File: config.mk
export PLATFORM = asap7
export DESIGN_NAME = stack_arbiter
export DESIGN_NICKNAME = d
export VERILOG_FILES = /design/src/rtl/stack_arb_pkg.sv /design/src/rtl/stack_arbiter_rr_arb2.sv /design/src/rtl/stack_arbiter.sv
export SDC_FILE = /design/constraint.sdc
export NUM_CORES = 1
export LEC_CHECK = 0
export ABC_AREA = 1
export BUFFER_PORTS_ARGS = -buffer_cell BUFx2_ASAP7_75t_R
export CAP_MARGIN = 20
export CORE_ASPECT_RATIO = 1.4
export CORE_MARGIN = 2
export CORE_UTILIZATION = 53
export CORNER = TC
export DETAILED_ROUTE_END_ITERATION = 8
export MAX_ROUTING_LAYER = M5
export PLACE_DENSITY = 0.81
export SLEW_MARGIN = 20
export SYNTH_ARGS = -nofsm -noshare
export SYNTH_HDL_FRONTEND = slang
export SYNTH_SLANG_ARGS = --single-unit
File: constraint.sdc
# times in ps, capacitances in fF
create_clock -name Clk -period 400 [get_ports Clk]
set_clock_uncertainty 10 [all_clocks]
set_input_delay 0 -clock Clk [delete_from_list [all_inputs] [get_ports Clk]]
set_output_delay 0 -clock Clk [all_outputs]
set_load 1 [all_outputs]
File: src/rtl/stack_arb_pkg.sv
// Shared types and constants for the stack_arbiter controller and its testbench.
package stack_arb_pkg;

  typedef enum logic [1:0] {
    IDLE  = 2'd0,
    ISSUE = 2'd1,
    WAIT  = 2'd2,
    RESP  = 2'd3
  } state_t;

  localparam logic OP_PUSH = 1'b0;
  localparam logic OP_POP  = 1'b1;

  localparam int POP_LAT_MAX = 4;
  localparam int CNT_W       = $clog2(POP_LAT_MAX);

  // A request is rejected before it reaches the stack when it cannot complete.
  function automatic logic op_illegal(input logic op, input logic empty, input logic full);
    return (op == OP_PUSH) ? full : empty;
  endfunction

endpackage

File: src/rtl/stack_arbiter_rr_arb2.sv
// Two-way round-robin arbiter; the pointer names the requester favoured on a tie.
module rr_arb2 (
  input  logic       Clk,
  input  logic       Rst,
  input  logic [1:0] req,
  input  logic       grant_en,
  output logic [1:0] gnt
);

  logic r_ptr;

  always_comb begin
    // NOTE: gnt gets a default before the case so no latch is inferred.
    gnt = 2'b00;
    case (req)
      2'b01:   gnt = 2'b01;
      2'b10:   gnt = 2'b10;
      2'b11:   gnt = r_ptr ? 2'b10 : 2'b01;
      default: gnt = 2'b00;
    endcase
  end

  always_ff @(posedge Clk or negedge Rst) begin
    // NOTE: sequential state is updated with non-blocking assignments only.
    if (!Rst) begin
      r_ptr <= 1'b0;
    end else if (grant_en && |gnt) begin
      r_ptr <= gnt[0];
    end
  end

endmodule

File: src/rtl/stack_arbiter.sv
// Shares one push-down stack between two clients: round-robin grant, legality
// screening, one-cycle En pulse, and registered acknowledge with pop data.
module stack_arbiter
  import stack_arb_pkg::*;
#(
  parameter int DATA_W  = 8,
  parameter int POP_LAT = 1
) (
  input  logic              Clk,
  input  logic              Rst,
  input  logic              req0,
  input  logic              req1,
  input  logic              op0,
  input  logic              op1,
  input  logic [DATA_W-1:0] wdata0,
  input  logic [DATA_W-1:0] wdata1,
  output logic              ack0,
  output logic              ack1,
  output logic              err0,
  output logic              err1,
  output logic [DATA_W-1:0] rdata0,
  output logic [DATA_W-1:0] rdata1,
  output logic              stk_en,
  output logic              stk_pushpop,
  output logic [DATA_W-1:0] stk_wdata,
  input  logic [DATA_W-1:0] stk_rdata,
  input  logic              stk_empty,
  input  logic              stk_full,
  output logic              busy
);

  state_t             r_state, w_state_nxt;
  logic               r_win, w_win_nxt;
  logic               r_op, w_op_nxt;
  logic [CNT_W-1:0]   r_cnt, w_cnt_nxt;

  logic               r_stk_en, w_stk_en_nxt;
  logic               r_stk_pushpop, w_stk_pushpop_nxt;
  logic [DATA_W-1:0]  r_stk_wdata, w_stk_wdata_nxt;
  logic [1:0]         r_ack, w_ack_nxt;
  logic [1:0]         r_err, w_err_nxt;
  logic [DATA_W-1:0]  r_rdata0, w_rdata0_nxt;
  logic [DATA_W-1:0]  r_rdata1, w_rdata1_nxt;
  logic               r_busy;

  logic [1:0]         w_req;
  logic [1:0]         w_gnt;
  logic               w_grant_en;
  logic               w_win_id;
  logic               w_win_op;
  logic [DATA_W-1:0]  w_win_wdata;

  assign w_req       = {req1, req0};
  assign w_grant_en  = (r_state == IDLE) && (|w_req);
  assign w_win_id    = w_gnt[1];
  assign w_win_op    = w_win_id ? op1 : op0;
  assign w_win_wdata = w_win_id ? wdata1 : wdata0;

  rr_arb2 u_arb (
    .Clk      (Clk),
    .Rst      (Rst),
    .req      (w_req),
    .grant_en (w_grant_en),
    .gnt      (w_gnt)
  );

  always_comb begin
    w_state_nxt       = r_state;
    w_win_nxt         = r_win;
    w_op_nxt          = r_op;
    w_cnt_nxt         = r_cnt;
    w_stk_en_nxt      = 1'b0;
    w_stk_pushpop_nxt = 1'b0;
    w_stk_wdata_nxt   = '0;
    w_ack_nxt         = 2'b00;
    w_err_nxt         = 2'b00;
    w_rdata0_nxt      = r_rdata0;
    w_rdata1_nxt      = r_rdata1;

    case (r_state)
      IDLE: begin
        if (|w_req) begin
          w_win_nxt = w_win_id;
          w_op_nxt  = w_win_op;
          if (op_illegal(w_win_op, stk_empty, stk_full)) begin
            w_state_nxt         = RESP;
            w_ack_nxt[w_win_id] = 1'b1;
            w_err_nxt[w_win_id] = 1'b1;
            if (w_win_id) w_rdata1_nxt = '0;
            else          w_rdata0_nxt = '0;
          end else begin
            w_state_nxt       = ISSUE;
            w_stk_en_nxt      = 1'b1;
            w_stk_pushpop_nxt = w_win_op;
            w_stk_wdata_nxt   = w_win_wdata;
          end
        end
      end
      ISSUE: begin
        if (r_op == OP_POP) begin
          w_state_nxt = WAIT;
          w_cnt_nxt   = '0;
        end else begin
          w_state_nxt      = RESP;
          w_ack_nxt[r_win] = 1'b1;
          if (r_win) w_rdata1_nxt = '0;
          else       w_rdata0_nxt = '0;
        end
      end
      WAIT: begin
        // Stack data is taken on the last of POP_LAT cycles after the En pulse.
        if (r_cnt == CNT_W'(POP_LAT - 1)) begin
          w_state_nxt      = RESP;
          w_ack_nxt[r_win] = 1'b1;
          if (r_win) w_rdata1_nxt = stk_rdata;
          else       w_rdata0_nxt = stk_rdata;
        end else begin
          w_cnt_nxt = r_cnt + 1'b1;
        end
      end
      RESP: begin
        w_state_nxt = IDLE;
      end
      default: begin
        w_state_nxt = IDLE;
      end
    endcase
  end

  always_ff @(posedge Clk or negedge Rst) begin
    if (!Rst) begin
      r_state       <= IDLE;
      r_win         <= 1'b0;
      r_op          <= OP_PUSH;
      r_cnt         <= '0;
      r_stk_en      <= 1'b0;
      r_stk_pushpop <= 1'b0;
      r_stk_wdata   <= '0;
      r_ack         <= 2'b00;
      r_err         <= 2'b00;
      r_rdata0      <= '0;
      r_rdata1      <= '0;
      r_busy        <= 1'b0;
    end else begin
      r_state       <= w_state_nxt;
      r_win         <= w_win_nxt;
      r_op          <= w_op_nxt;
      r_cnt         <= w_cnt_nxt;
      r_stk_en      <= w_stk_en_nxt;
      r_stk_pushpop <= w_stk_pushpop_nxt;
      r_stk_wdata   <= w_stk_wdata_nxt;
      r_ack         <= w_ack_nxt;
      r_err         <= w_err_nxt;
      r_rdata0      <= w_rdata0_nxt;
      r_rdata1      <= w_rdata1_nxt;
      r_busy        <= (w_state_nxt != IDLE);
    end
  end

  assign stk_en      = r_stk_en;
  assign stk_pushpop = r_stk_pushpop;
  assign stk_wdata   = r_stk_wdata;
  assign ack0        = r_ack[0];
  assign ack1        = r_ack[1];
  assign err0        = r_err[0];
  assign err1        = r_err[1];
  assign rdata0      = r_rdata0;
  assign rdata1      = r_rdata1;
  assign busy        = r_busy;

endmodule

==> impl_metrics.ini, run 1 <==
[status]
status = finished, final reports clean

[drt]
first_iter_violations = 60
routed_via_density = 5.456
m4_length_um = 55
dr.pass1.iters = 4
ant_nets = 0
via_count = 2439
routed_wl_um = 695
wl_per_cell_um = 1.555
wl_m2_um = 214
m3_length_um = 368
drcViolationCount = 0

[floorplan]
fp.dieArea_um2 = 133.0
core_um2 = 54.12
ios = 63
start_util_pct = 55.01
fp.dieW_um = 10.33
die_h_um = 12.87
rows = 32

[clocking]
cts_root_buf = BUFx2
h-tree-depth = 2
clockBufferDepth = 2
cts_inserted_buffers = 5
clk_latency_ps = 51
cts.sinks = 38
cts_tree = done
cts_resized = 0
clk_pin_slew_ps = 30

[critical_path]
startpoint = u_arb.r_ptr
cpMostUsedCell = NAND2x1
cp_slowest_cell = DFFASRHQNx1
r2r-end = rdata0[1]
r2r_slack_ps = 59
critPathRequiredTime_ps = 422
r2r_cells = 7
critPathMaxStageDelay_ps = 86
regToRegStartpoint = u_arb.r_ptr
crit_type = flip-flop to flip-flop
critPathCaptureType = flip-flop
startpoint_type = flip-flop
path_cells = NAND2x1, NAND3x1, AOI21x1, OAI21x1, OAI21x1, NAND2x1, NAND2x1
cp_max_fo = 12
crit_arrival_ps = 363

[synthesis]
seq_area_frac_synth_pct = 48.38
synth_fa_ha_area_share_pct = 0
synth.avg_cell_area_um2 = 0.1341
netlist_area_um2 = 29.77
synth-compound-area-share_pct = 14.69
yosysUniqueCellTypes = 23
yosys.area_share.simple_pct = 27.13
syn_inst = 222
ys_seq_elements = 38
synth_comb_area_leader = simple AND/OR/NAND/NOR gates
yosys_warnings = 1
synthXorXnorAreaFrac_pct = 0

[hold_path]
hold_depth = 5
holdPathEnd = stk_wdata[3]
min-delay-start = wdata1[3]
hp-class = input pin to flip-flop

[place]
port_buffers = 62
dpl.cell_count = 381
dp_hpwl_um = 502.7
gp_congestion = 0.5954

[timing]
hold_violations = 0
final.setup.tns_ps = 0
relSlewSlack_pct = 49.58
period_needed_ps = 341.1
worst_pin_slew_ps = 161.3
setup_viol = 0
drv_slew = 0
period_share_pct = 85.27
max_freq_mhz = 2932
rsz0062_at_grt = false

[finish]
nNetsFinal = 416
syn_to_final_growth_pct = 42.07
num_antenna_cells = 0
final_cells = 447
layout_common_cells = BUFx2, INVx1, DFFASRHQNx1, TIEHIx1
layout_commonest_cell = BUFx2
drive_gt1_share_pct = 36.29

[global_route]
grt_pass1_wl_um = 1137
grt_overflow = 0
grtUsageTotal_pct = 8.553
grt_max_degree = 39
grt_pass1_vias = 2362

[power]
vdd.ir_drop.worst_v = 0.002575
p_per_area_nw_per_um2 = 12250
p_leak_nw = 28.60

[run]
drv_cap = 0
## metal layers
layer / global-route usage, % / vias up / share of wire (%)
M7: - / - / 0
M6: - / 0 / 0
M5: 3.571 / 0 / 8.1
M4: 1.726 / 53 / 7.9
M3: 14.10 / 154 / 53
M2: 12.49 / 1265 / 31
M1: - / 967 / -
## worst max path at each step
stage / endpoint / slack, ps / depth (start not counted)
floorplan: rdata1[0] / 102 / 10
global placement: rdata0[1] / 70 / 7
detailed placement: rdata0[3] / 65 / 7
CTS: rdata0[1] / 61 / 7
global route: rdata0[1] / 44 / 7
finish: rdata0[1] / 59 / 7
## through the flow
| step | power (mW) | util [%] | hold slack [ps] | instance area, µm² | setup slack, ps |
|---|---|---|---|---|---|
| finish | 0.5180 | 78.15 | 2.596 | 42.30 | 58.93 |
| global route | 0.5418 | 78.15 | 0.9210 | 42.30 | 43.52 |
| CTS | 0.5182 | 78.15 | 0.5324 | 42.30 | 61.45 |
| detailed placement | 0.4507 | 69.07 | 23.64 | 37.38 | 64.83 |
| global placement | 0.4478 | 69.07 | 23.43 | 37.38 | 70.34 |
| floorplan | 0.3882 | - | -31.16 | 31.39 | 101.7 |
## cell usage after synthesis
master	n	share of area, %
AND2x2	1	0.29
AND2x4	1	0.49
AND3x1	28	8.2
AO21x1	14	4.1
AOI211x1	2	1.2
AOI21x1	16	6.3
BUFx2	3	0.73
BUFx3	2	0.59
BUFx5	1	0.39
BUFx6f	1	0.49
DFFASRHQNx1	38	48
INVx1	45	6.6
INVx2	1	0.20
INVx4	1	0.29
INVx5	1	0.34
NAND2x1	28	8.2
NAND2x2	1	0.49
NAND3x1	2	1.1
NOR2x1	23	6.8
NOR2x2	2	0.98
OAI21x1	8	3.1
OR3x1	2	0.59
TIEHIx1	1	0.15
## critical path: cells and delay by family, from the launching register on
kind             cells  cell delay [ps]
AO/OA/AOI/OAI        3               93
flip-flops           1               86
AND/OR/NAND/NOR      4              130
## where the power goes
part	leakage (nW)	internal, mW	switching, mW
clock network	0.580	0.0212	0.0330
registers	6.06	0.156	0.0168
logic	22.0	0.117	0.174
total	28.6	0.294	0.224
## kinds of logic after synthesis
group / Yosys count
and+or+nand+nor: 88
buffers and inverters: 55
AOI/OAI and AO/OA: 40
DFF: 38
other: 1
## final cells by class
cell class                 count  area (µm²)
sequential                    38       14.41
multi-input combinational    128       12.45
fill                         266       11.82
timing repair buffer         125       9.156
inverter                      48       2.216
tap                           64       1.866
tie                           38       1.662
clock buffer                   6      0.5395
## state kept, by name (all words and copies together) (netlist names), 2 cells and up
name,cells
r_cnt,2
stk_wdata,8
r_err,2
rdata1,8
r_ack,2
rdata0,8
r_state,2
## repair_timing
| item | 4_1_cts | 5_1_grt |
|---|---|---|
| hold buffers | 60 | 0 |
| setup endpoints to repair | 0 | 0 |
| setup buffers | 0 | 0 |
| endpoints found under the hold margin | 68 | 0 |
Note: power is estimated with default switching activity, not from simulation.
==> inputs of run 2 (changes only) <==
--- a/config.mk
+++ b/config.mk
@@ -5,12 +5,12 @@
 export SDC_FILE = /design/constraint.sdc
 export NUM_CORES = 1
 export LEC_CHECK = 0
-export ABC_AREA = 1
+export ABC_AREA = 0
 export BUFFER_PORTS_ARGS = -buffer_cell BUFx2_ASAP7_75t_R
 export CAP_MARGIN = 20
 export CORE_ASPECT_RATIO = 1.4
 export CORE_MARGIN = 2
-export CORE_UTILIZATION = 53
+export CORE_UTILIZATION = 52
 export CORNER = TC
 export DETAILED_ROUTE_END_ITERATION = 8
 export MAX_ROUTING_LAYER = M5
@@ -19,3 +19,4 @@
 export SYNTH_ARGS = -nofsm -noshare
 export SYNTH_HDL_FRONTEND = slang
 export SYNTH_SLANG_ARGS = --single-unit
+export TNS_END_PERCENT = 10
==> run 2 against run 1 <==
Non-clock buffer count fell by 7. Sequential cell count did not move. Synthesized cell count shrank 15%. Maximum frequency is 14% higher. First-iteration DRC count increased by 17%. Cell area shrank 7.2%. Synthesized area decreased by 8.2%. Combinational power is 19% lower. Count of clock-buffer cells in the layout rose by 2. Critical path type unchanged. Critical endpoint is now rdata0[2]. Largest cell class unchanged. Largest power group unchanged. Highest routed layer unchanged.
==> impl_metrics.ini, run 2 <==
[clocking]
cts.sinks = 38
h-tree-depth = 2
cts_inserted_buffers = 5
clk_latency_ps = 52
cts_tree = done
cts_root_buf = BUFx2
clk_pin_slew_ps = 32
cts_setup_buffers = 0
hold_buffers = 51
clockBufferDepth = 2
cts_resized = 0

[critical_path]
startpoint = r_state[1]
crit_arrival_ps = 327
cp.depth = 5
regToRegStartpoint = r_state[1]
critPathCaptureType = flip-flop
crit_buf_inv = 0
r2r_slack_ps = 100
r2r_cells = 5
critPathRequiredTime_ps = 427
path_cells = AND2x4, OA21x2, OA211x2, NOR2x2, AO21x2
cp_max_fo = 11
crit_type = flip-flop to flip-flop
path_delay_family = compound AO/OA/AOI/OAI gates
r2r-end = rdata0[2]
cp_slowest_cell = DFFASRHQNx1
critPathMaxStageDelay_ps = 101
setup.worst_path.end = rdata0[2]
startpoint_type = flip-flop

[global_route]
grtUsageTotal_pct = 8.234
grt_overflow = 0
grt_max_degree = 39
grt_pass1_vias = 2164
grt_pass1_wl_um = 1023

[finish]
syn_to_final_growth_pct = 43.52
fillers = 242
layout_common_cells = BUFx2, INVx1, DFFASRHQNx1, TIEHIx1, AO21x1
nNetsFinal = 373
drive_gt1_share_pct = 53.80
layout_commonest_cell = BUFx2
final_cells = 404
num_antenna_cells = 0

[timing]
setup_viol = 0
relSlewSlack_pct = 49.68
period_needed_ps = 299.8
drv_slew = 0
max_freq_mhz = 3335
period_share_pct = 74.96
setup_slack_ps = 100.2
rsz0062_at_grt = false
worst_pin_slew_ps = 161.0
hold_violations = 0
hold_ws_ps = 2.577
final.setup.tns_ps = 0

[floorplan]
fp.dieW_um = 10.13
rows = 31
ios = 63
fp.dieArea_um2 = 127.4
core_um2 = 50.62
start_util_pct = 54.00
die_h_um = 12.58

[synthesis]
synthTopCellsByCount = INVx1, DFFASRHQNx1, AO21x1, OA211x2, AND2x2
synth.avg_cell_area_um2 = 0.1446
syn_inst = 189
ys_top_cells_by_area = DFFASRHQNx1, OA211x2, AO21x1
synth_fa_ha_area_share_pct = 0
yosys.area_share.simple_pct = 11.09
synth_top_area_cell = DFFASRHQNx1
yosysMostFrequentCell = INVx1
yosys_warnings = 1
ys.flop_type = DFFASRHQNx1
ys_seq_elements = 38
synthXorXnorAreaFrac_pct = 0.5867
async_reset_ff_share_pct = 100.0
seq_area_frac_synth_pct = 52.69
yosysUniqueCellTypes = 28
yosysTopAreaCellShare_pct = 52.69
synth-compound-area-share_pct = 25.07
netlist_area_um2 = 27.34
synth_comb_area_leader = compound AO/OA/AOI/OAI gates

[power]
p_per_area_nw_per_um2 = 12400
power.total_uw = 486.6
vdd.ir_drop.worst_v = 0.002889
p_leak_nw = 28.26

[drt]
first_iter_violations = 70
routed_wl_um = 665
wl_per_cell_um = 1.646
via_count = 2211
dr.pass1.iters = 2
ant_nets = 0
routed_via_density = 5.473
drcViolationCount = 0

[run]
drv_cap = 0

[place]
post-place-ws_ps = 109.3
dp_hpwl_um = 447.9
dpl.cell_count = 340
gp_congestion = 0.5655
port_buffers = 62

[hold_path]
hp-class = input pin to flip-flop

[status]
status = finished, final reports clean
-- run 2: cell types whose count changed after synthesis, moves of 3 or more --
cell,delta
AND2x2,+18
AND3x1,-25
OA211x2,+20
NOR2x1,-22
OA21x2,+4
AO21x1,+7
INVx1,-3
AOI21x1,-12
OAI21x1,-5
AO21x2,+8
NAND2x1,-27
-- run 2: through the flow --
step                      instance area (µm²)  util (%)
after floorplan                         28.96         -
after global placement                  34.34     67.83
after detailed placement                34.34     67.83
after CTS                               38.87     76.79
after global routing                    39.23     77.51
final                                   39.23     77.51
-- run 2: report_power, final --
group          switching, mW  internal [mW]
Sequential            0.0276          0.155
Combinational          0.110          0.125
Clock                 0.0354         0.0339
-- run 2: layout make-up --
type                       count  area [µm²]  area share, %
tap                           62       1.808          4.608
sequential                    38       14.41          36.71
inverter                      43       1.895          4.831
tie                           38       1.662          4.236
multi-input combinational     97       10.05          25.60
clock buffer                   8      0.8165          2.081
timing repair buffer         118       8.602          21.92
-- run 2: worst min-delay path, cell delays in order --
cell and delay [ps]:
BUFx2 15, AND2x2 19, AO21x1 17, BUFx2 17, AND2x2 18
-- run 2: routing by layer --
layer	vias to the layer above	GRT usage, %	part of all wire, %	routed length [µm]
M1	877	-	-	-
M2	1166	11.56	33	218
M3	132	14.16	52	349
M7	-	-	0	0
M4	36	1.840	9.0	60
M6	0	-	0	0
M5	0	2.880	5.6	37
-- run 2: cells by family (layout without fill, tap and decap cells) --
family	after synthesis	in the layout
AOI/OAI and AO/OA	64	64
xor gates and xnor gates	1	1
buffers and inverters	53	169
DFF	38	38
other	1	38
and+or+nand+nor	32	32
-- run 2: worst min-delay path by stage --
stage	startpoint	end	slack (ps)	cells after the start
after floorplan	Rst	busy	-31	0
after global placement	stk_empty	stk_pushpop	24	3
after detailed placement	Rst	rdata1[3]	25	1
after CTS	stk_rdata[7]	rdata1[7]	0.6	4
after global routing	wdata1[2]	stk_wdata[2]	0.7	5
final	wdata1[2]	stk_wdata[2]	3	5
==> inputs of run 3 (changes only) <==
--- a/config.mk
+++ b/config.mk
@@ -5,16 +5,16 @@
 export SDC_FILE = /design/constraint.sdc
 export NUM_CORES = 1
 export LEC_CHECK = 0
-export ABC_AREA = 0
+export ABC_AREA = 1
 export BUFFER_PORTS_ARGS = -buffer_cell BUFx2_ASAP7_75t_R
 export CAP_MARGIN = 20
 export CORE_ASPECT_RATIO = 1.4
 export CORE_MARGIN = 2
-export CORE_UTILIZATION = 52
+export CORE_UTILIZATION = 48
 export CORNER = TC
 export DETAILED_ROUTE_END_ITERATION = 8
 export MAX_ROUTING_LAYER = M5
-export PLACE_DENSITY = 0.81
+export PLACE_DENSITY = 0.77
 export SLEW_MARGIN = 20
 export SYNTH_ARGS = -nofsm -noshare
 export SYNTH_HDL_FRONTEND = slang
==> constraint.sdc (replaced) <==
# times in ps, capacitances in fF
create_clock -name Clk -period 250 [get_ports Clk]
set_clock_uncertainty 10 [all_clocks]
set_input_delay 0 -clock Clk [delete_from_list [all_inputs] [get_ports Clk]]
set_output_delay 0 -clock Clk [all_outputs]
set_load 1 [all_outputs]
==> run 3 against run 2 <==
The run now ends with setup timing unresolved. Total power up 94%. Setup slack worse by 130 ps. Global-route usage rose by 0.53 points. Via count is 24% higher. Non-clock buffer count up 37. Die area increased by 11%. Wire length rose by 19%. Register-to-register slack got worse by 130 ps. Cell count increased by 19%. Sequential power increased by 52%. Critical path depth rose by 4. Combinational power grew 140%. Largest power group unchanged. Highest routed layer unchanged.
==> impl_metrics.ini, run 3 (same netlist as run 1, synthesis figures left out) <==
[status]
status = complete, but fails checks
violations = setup timing

[floorplan]
ios = 63
die_h_um = 13.32
rows = 33
core_um2 = 58.70
fp.dieW_um = 10.66
start_util_pct = 50.72
fp.dieArea_um2 = 141.9

[clocking]
clk_pin_slew_ps = 34
h-tree-depth = 2
clockBufferDepth = 2
cts_tree = done
cts_root_buf = BUFx2
cts.sinks = 38
clk_latency_ps = 52
cts_inserted_buffers = 5

[global_route]
grt_util_m3_pct = 14.80
grtUsageTotal_pct = 8.766
grt_max_degree = 39
grt_overflow = 0
grt_util_m2_pct = 12.02
grt_use_m4_pct = 1.409
grt_pass1_wl_um = 1222
top_usage_layer = M3
grt_pass1_vias = 2645

[critical_path]
startpoint_type = flip-flop
crit_type = flip-flop to flip-flop
critPathRequiredTime_ps = 275
crit_arrival_ps = 309
critPathCaptureType = flip-flop
cp_max_fo = 9

[timing]
relSlewSlack_pct = 47.48
worst_pin_slew_ps = 168.1
hold_violations = 0
setup_slack_ps = -34.70
period_needed_ps = 284.7
rsz0062_at_grt = true
period_share_pct = 113.9
setup_viol = 28
drv_slew = 0
hold_ws_ps = 1.362
max_freq_mhz = 3512
final.setup.tns_ps = -668.5

[drt]
dr.pass1.iters = 4
wl_per_cell_um = 1.645
routed_via_density = 5.672
via_count = 2734
routed_wl_um = 793
first_iter_violations = 54
ant_nets = 0
drcViolationCount = 0

[run]
drv_cap = 0

[place]
dp_hpwl_um = 520.6
place_area_um2 = 39.69
post-place-ws_ps = -40.97
gp_congestion = 0.5922
port_buffers = 62

[finish]
nNetsFinal = 447
fillers = 278
fin_area_um2 = 45.97
layout_commonest_cell = BUFx2
syn_to_final_growth_pct = 54.41
num_antenna_cells = 0
layout_common_cells = BUFx2, INVx1, DFFASRHQNx1, TIEHIx1, AND3x1
drive_gt1_share_pct = 42.79

[power]
comb_power_share_pct = 58.9
p_int_uw = 554.4
p_leak_nw = 33.70
switching_share_pct = 41.19
power.switching_uw = 388.4
p_seq_share_pct = 29.3
power.total_uw = 942.9
p_per_area_nw_per_um2 = 20510
clock_power_share_pct = 11.9
vdd.ir_drop.worst_v = 0.005181

[hold_path]
hp-class = input pin to flip-flop
run 3: through the flow:
stage,util [%],instances
floorplan,-,259
global placement,67.61,406
detailed placement,67.61,406
global route,78.32,482
CTS,77.37,477
finish,78.32,482
run 3: final timing paths:
path	start	end	slack, ps	cells past startpoint
worst max-delay path	u_arb.r_ptr	rdata0[4]	-35	9
worst min-delay path	op1	stk_en	1	5
worst max register to register	u_arb.r_ptr	rdata0[4]	-35	9
worst min register to register	rdata1[1]	rdata1[1]	58	3
max in group asynchronous	Rst	stk_wdata[0]	179	4
min in group asynchronous	Rst	stk_pushpop	14	4
run 3: power groups by stage:
stage          clock network, mW  registers, mW  logic (mW)
2_1_floorplan                  0          0.279       0.341
3_3_place_gp                   0          0.279       0.507
3_5_place_dp                   0          0.280       0.511
4_1_cts                    0.113          0.275       0.546
5_1_grt                    0.117          0.279       0.586
6_report                   0.112          0.276       0.555
run 3: worst max-delay path, cell delays in order, from the launching register on:
cell and delay [ps]:
DFFASRHQNx1 83, AND2x4 31, BUFx3 18, OAI21x1 12
AOI21x1 26, OAI21x1 17, OAI21x1 17, BUFx6f 25
NAND2x1 12, NAND2x1 12
run 3: area by class of cell:
type	instances	area, µm²	area share, %
timing repair buffer	155	12.09	26.29
inverter	48	2.231	4.853
sequential	38	14.41	31.34
tie	38	1.662	3.616
multi-input combinational	129	12.85	27.94
tap	66	1.925	4.186
clock buffer	8	0.8165	1.776
run 3: metal layers:
layer | up-vias | routed length (µm)
M1 | 1032 | -
M2 | 1441 | 230
M3 | 214 | 424
M4 | 47 | 66
M5 | 0 | 72
M6 | 0 | 0
M7 | - | 0
run 3: repair_timing:
action	in CTS	in global routing
endpoints found under the setup margin	27	30
hold endpoints to repair	68	5
cloned	1	0
hold buffers	60	5
resized for setup	7	5
setup buffers	2	0
pin swaps	9	8
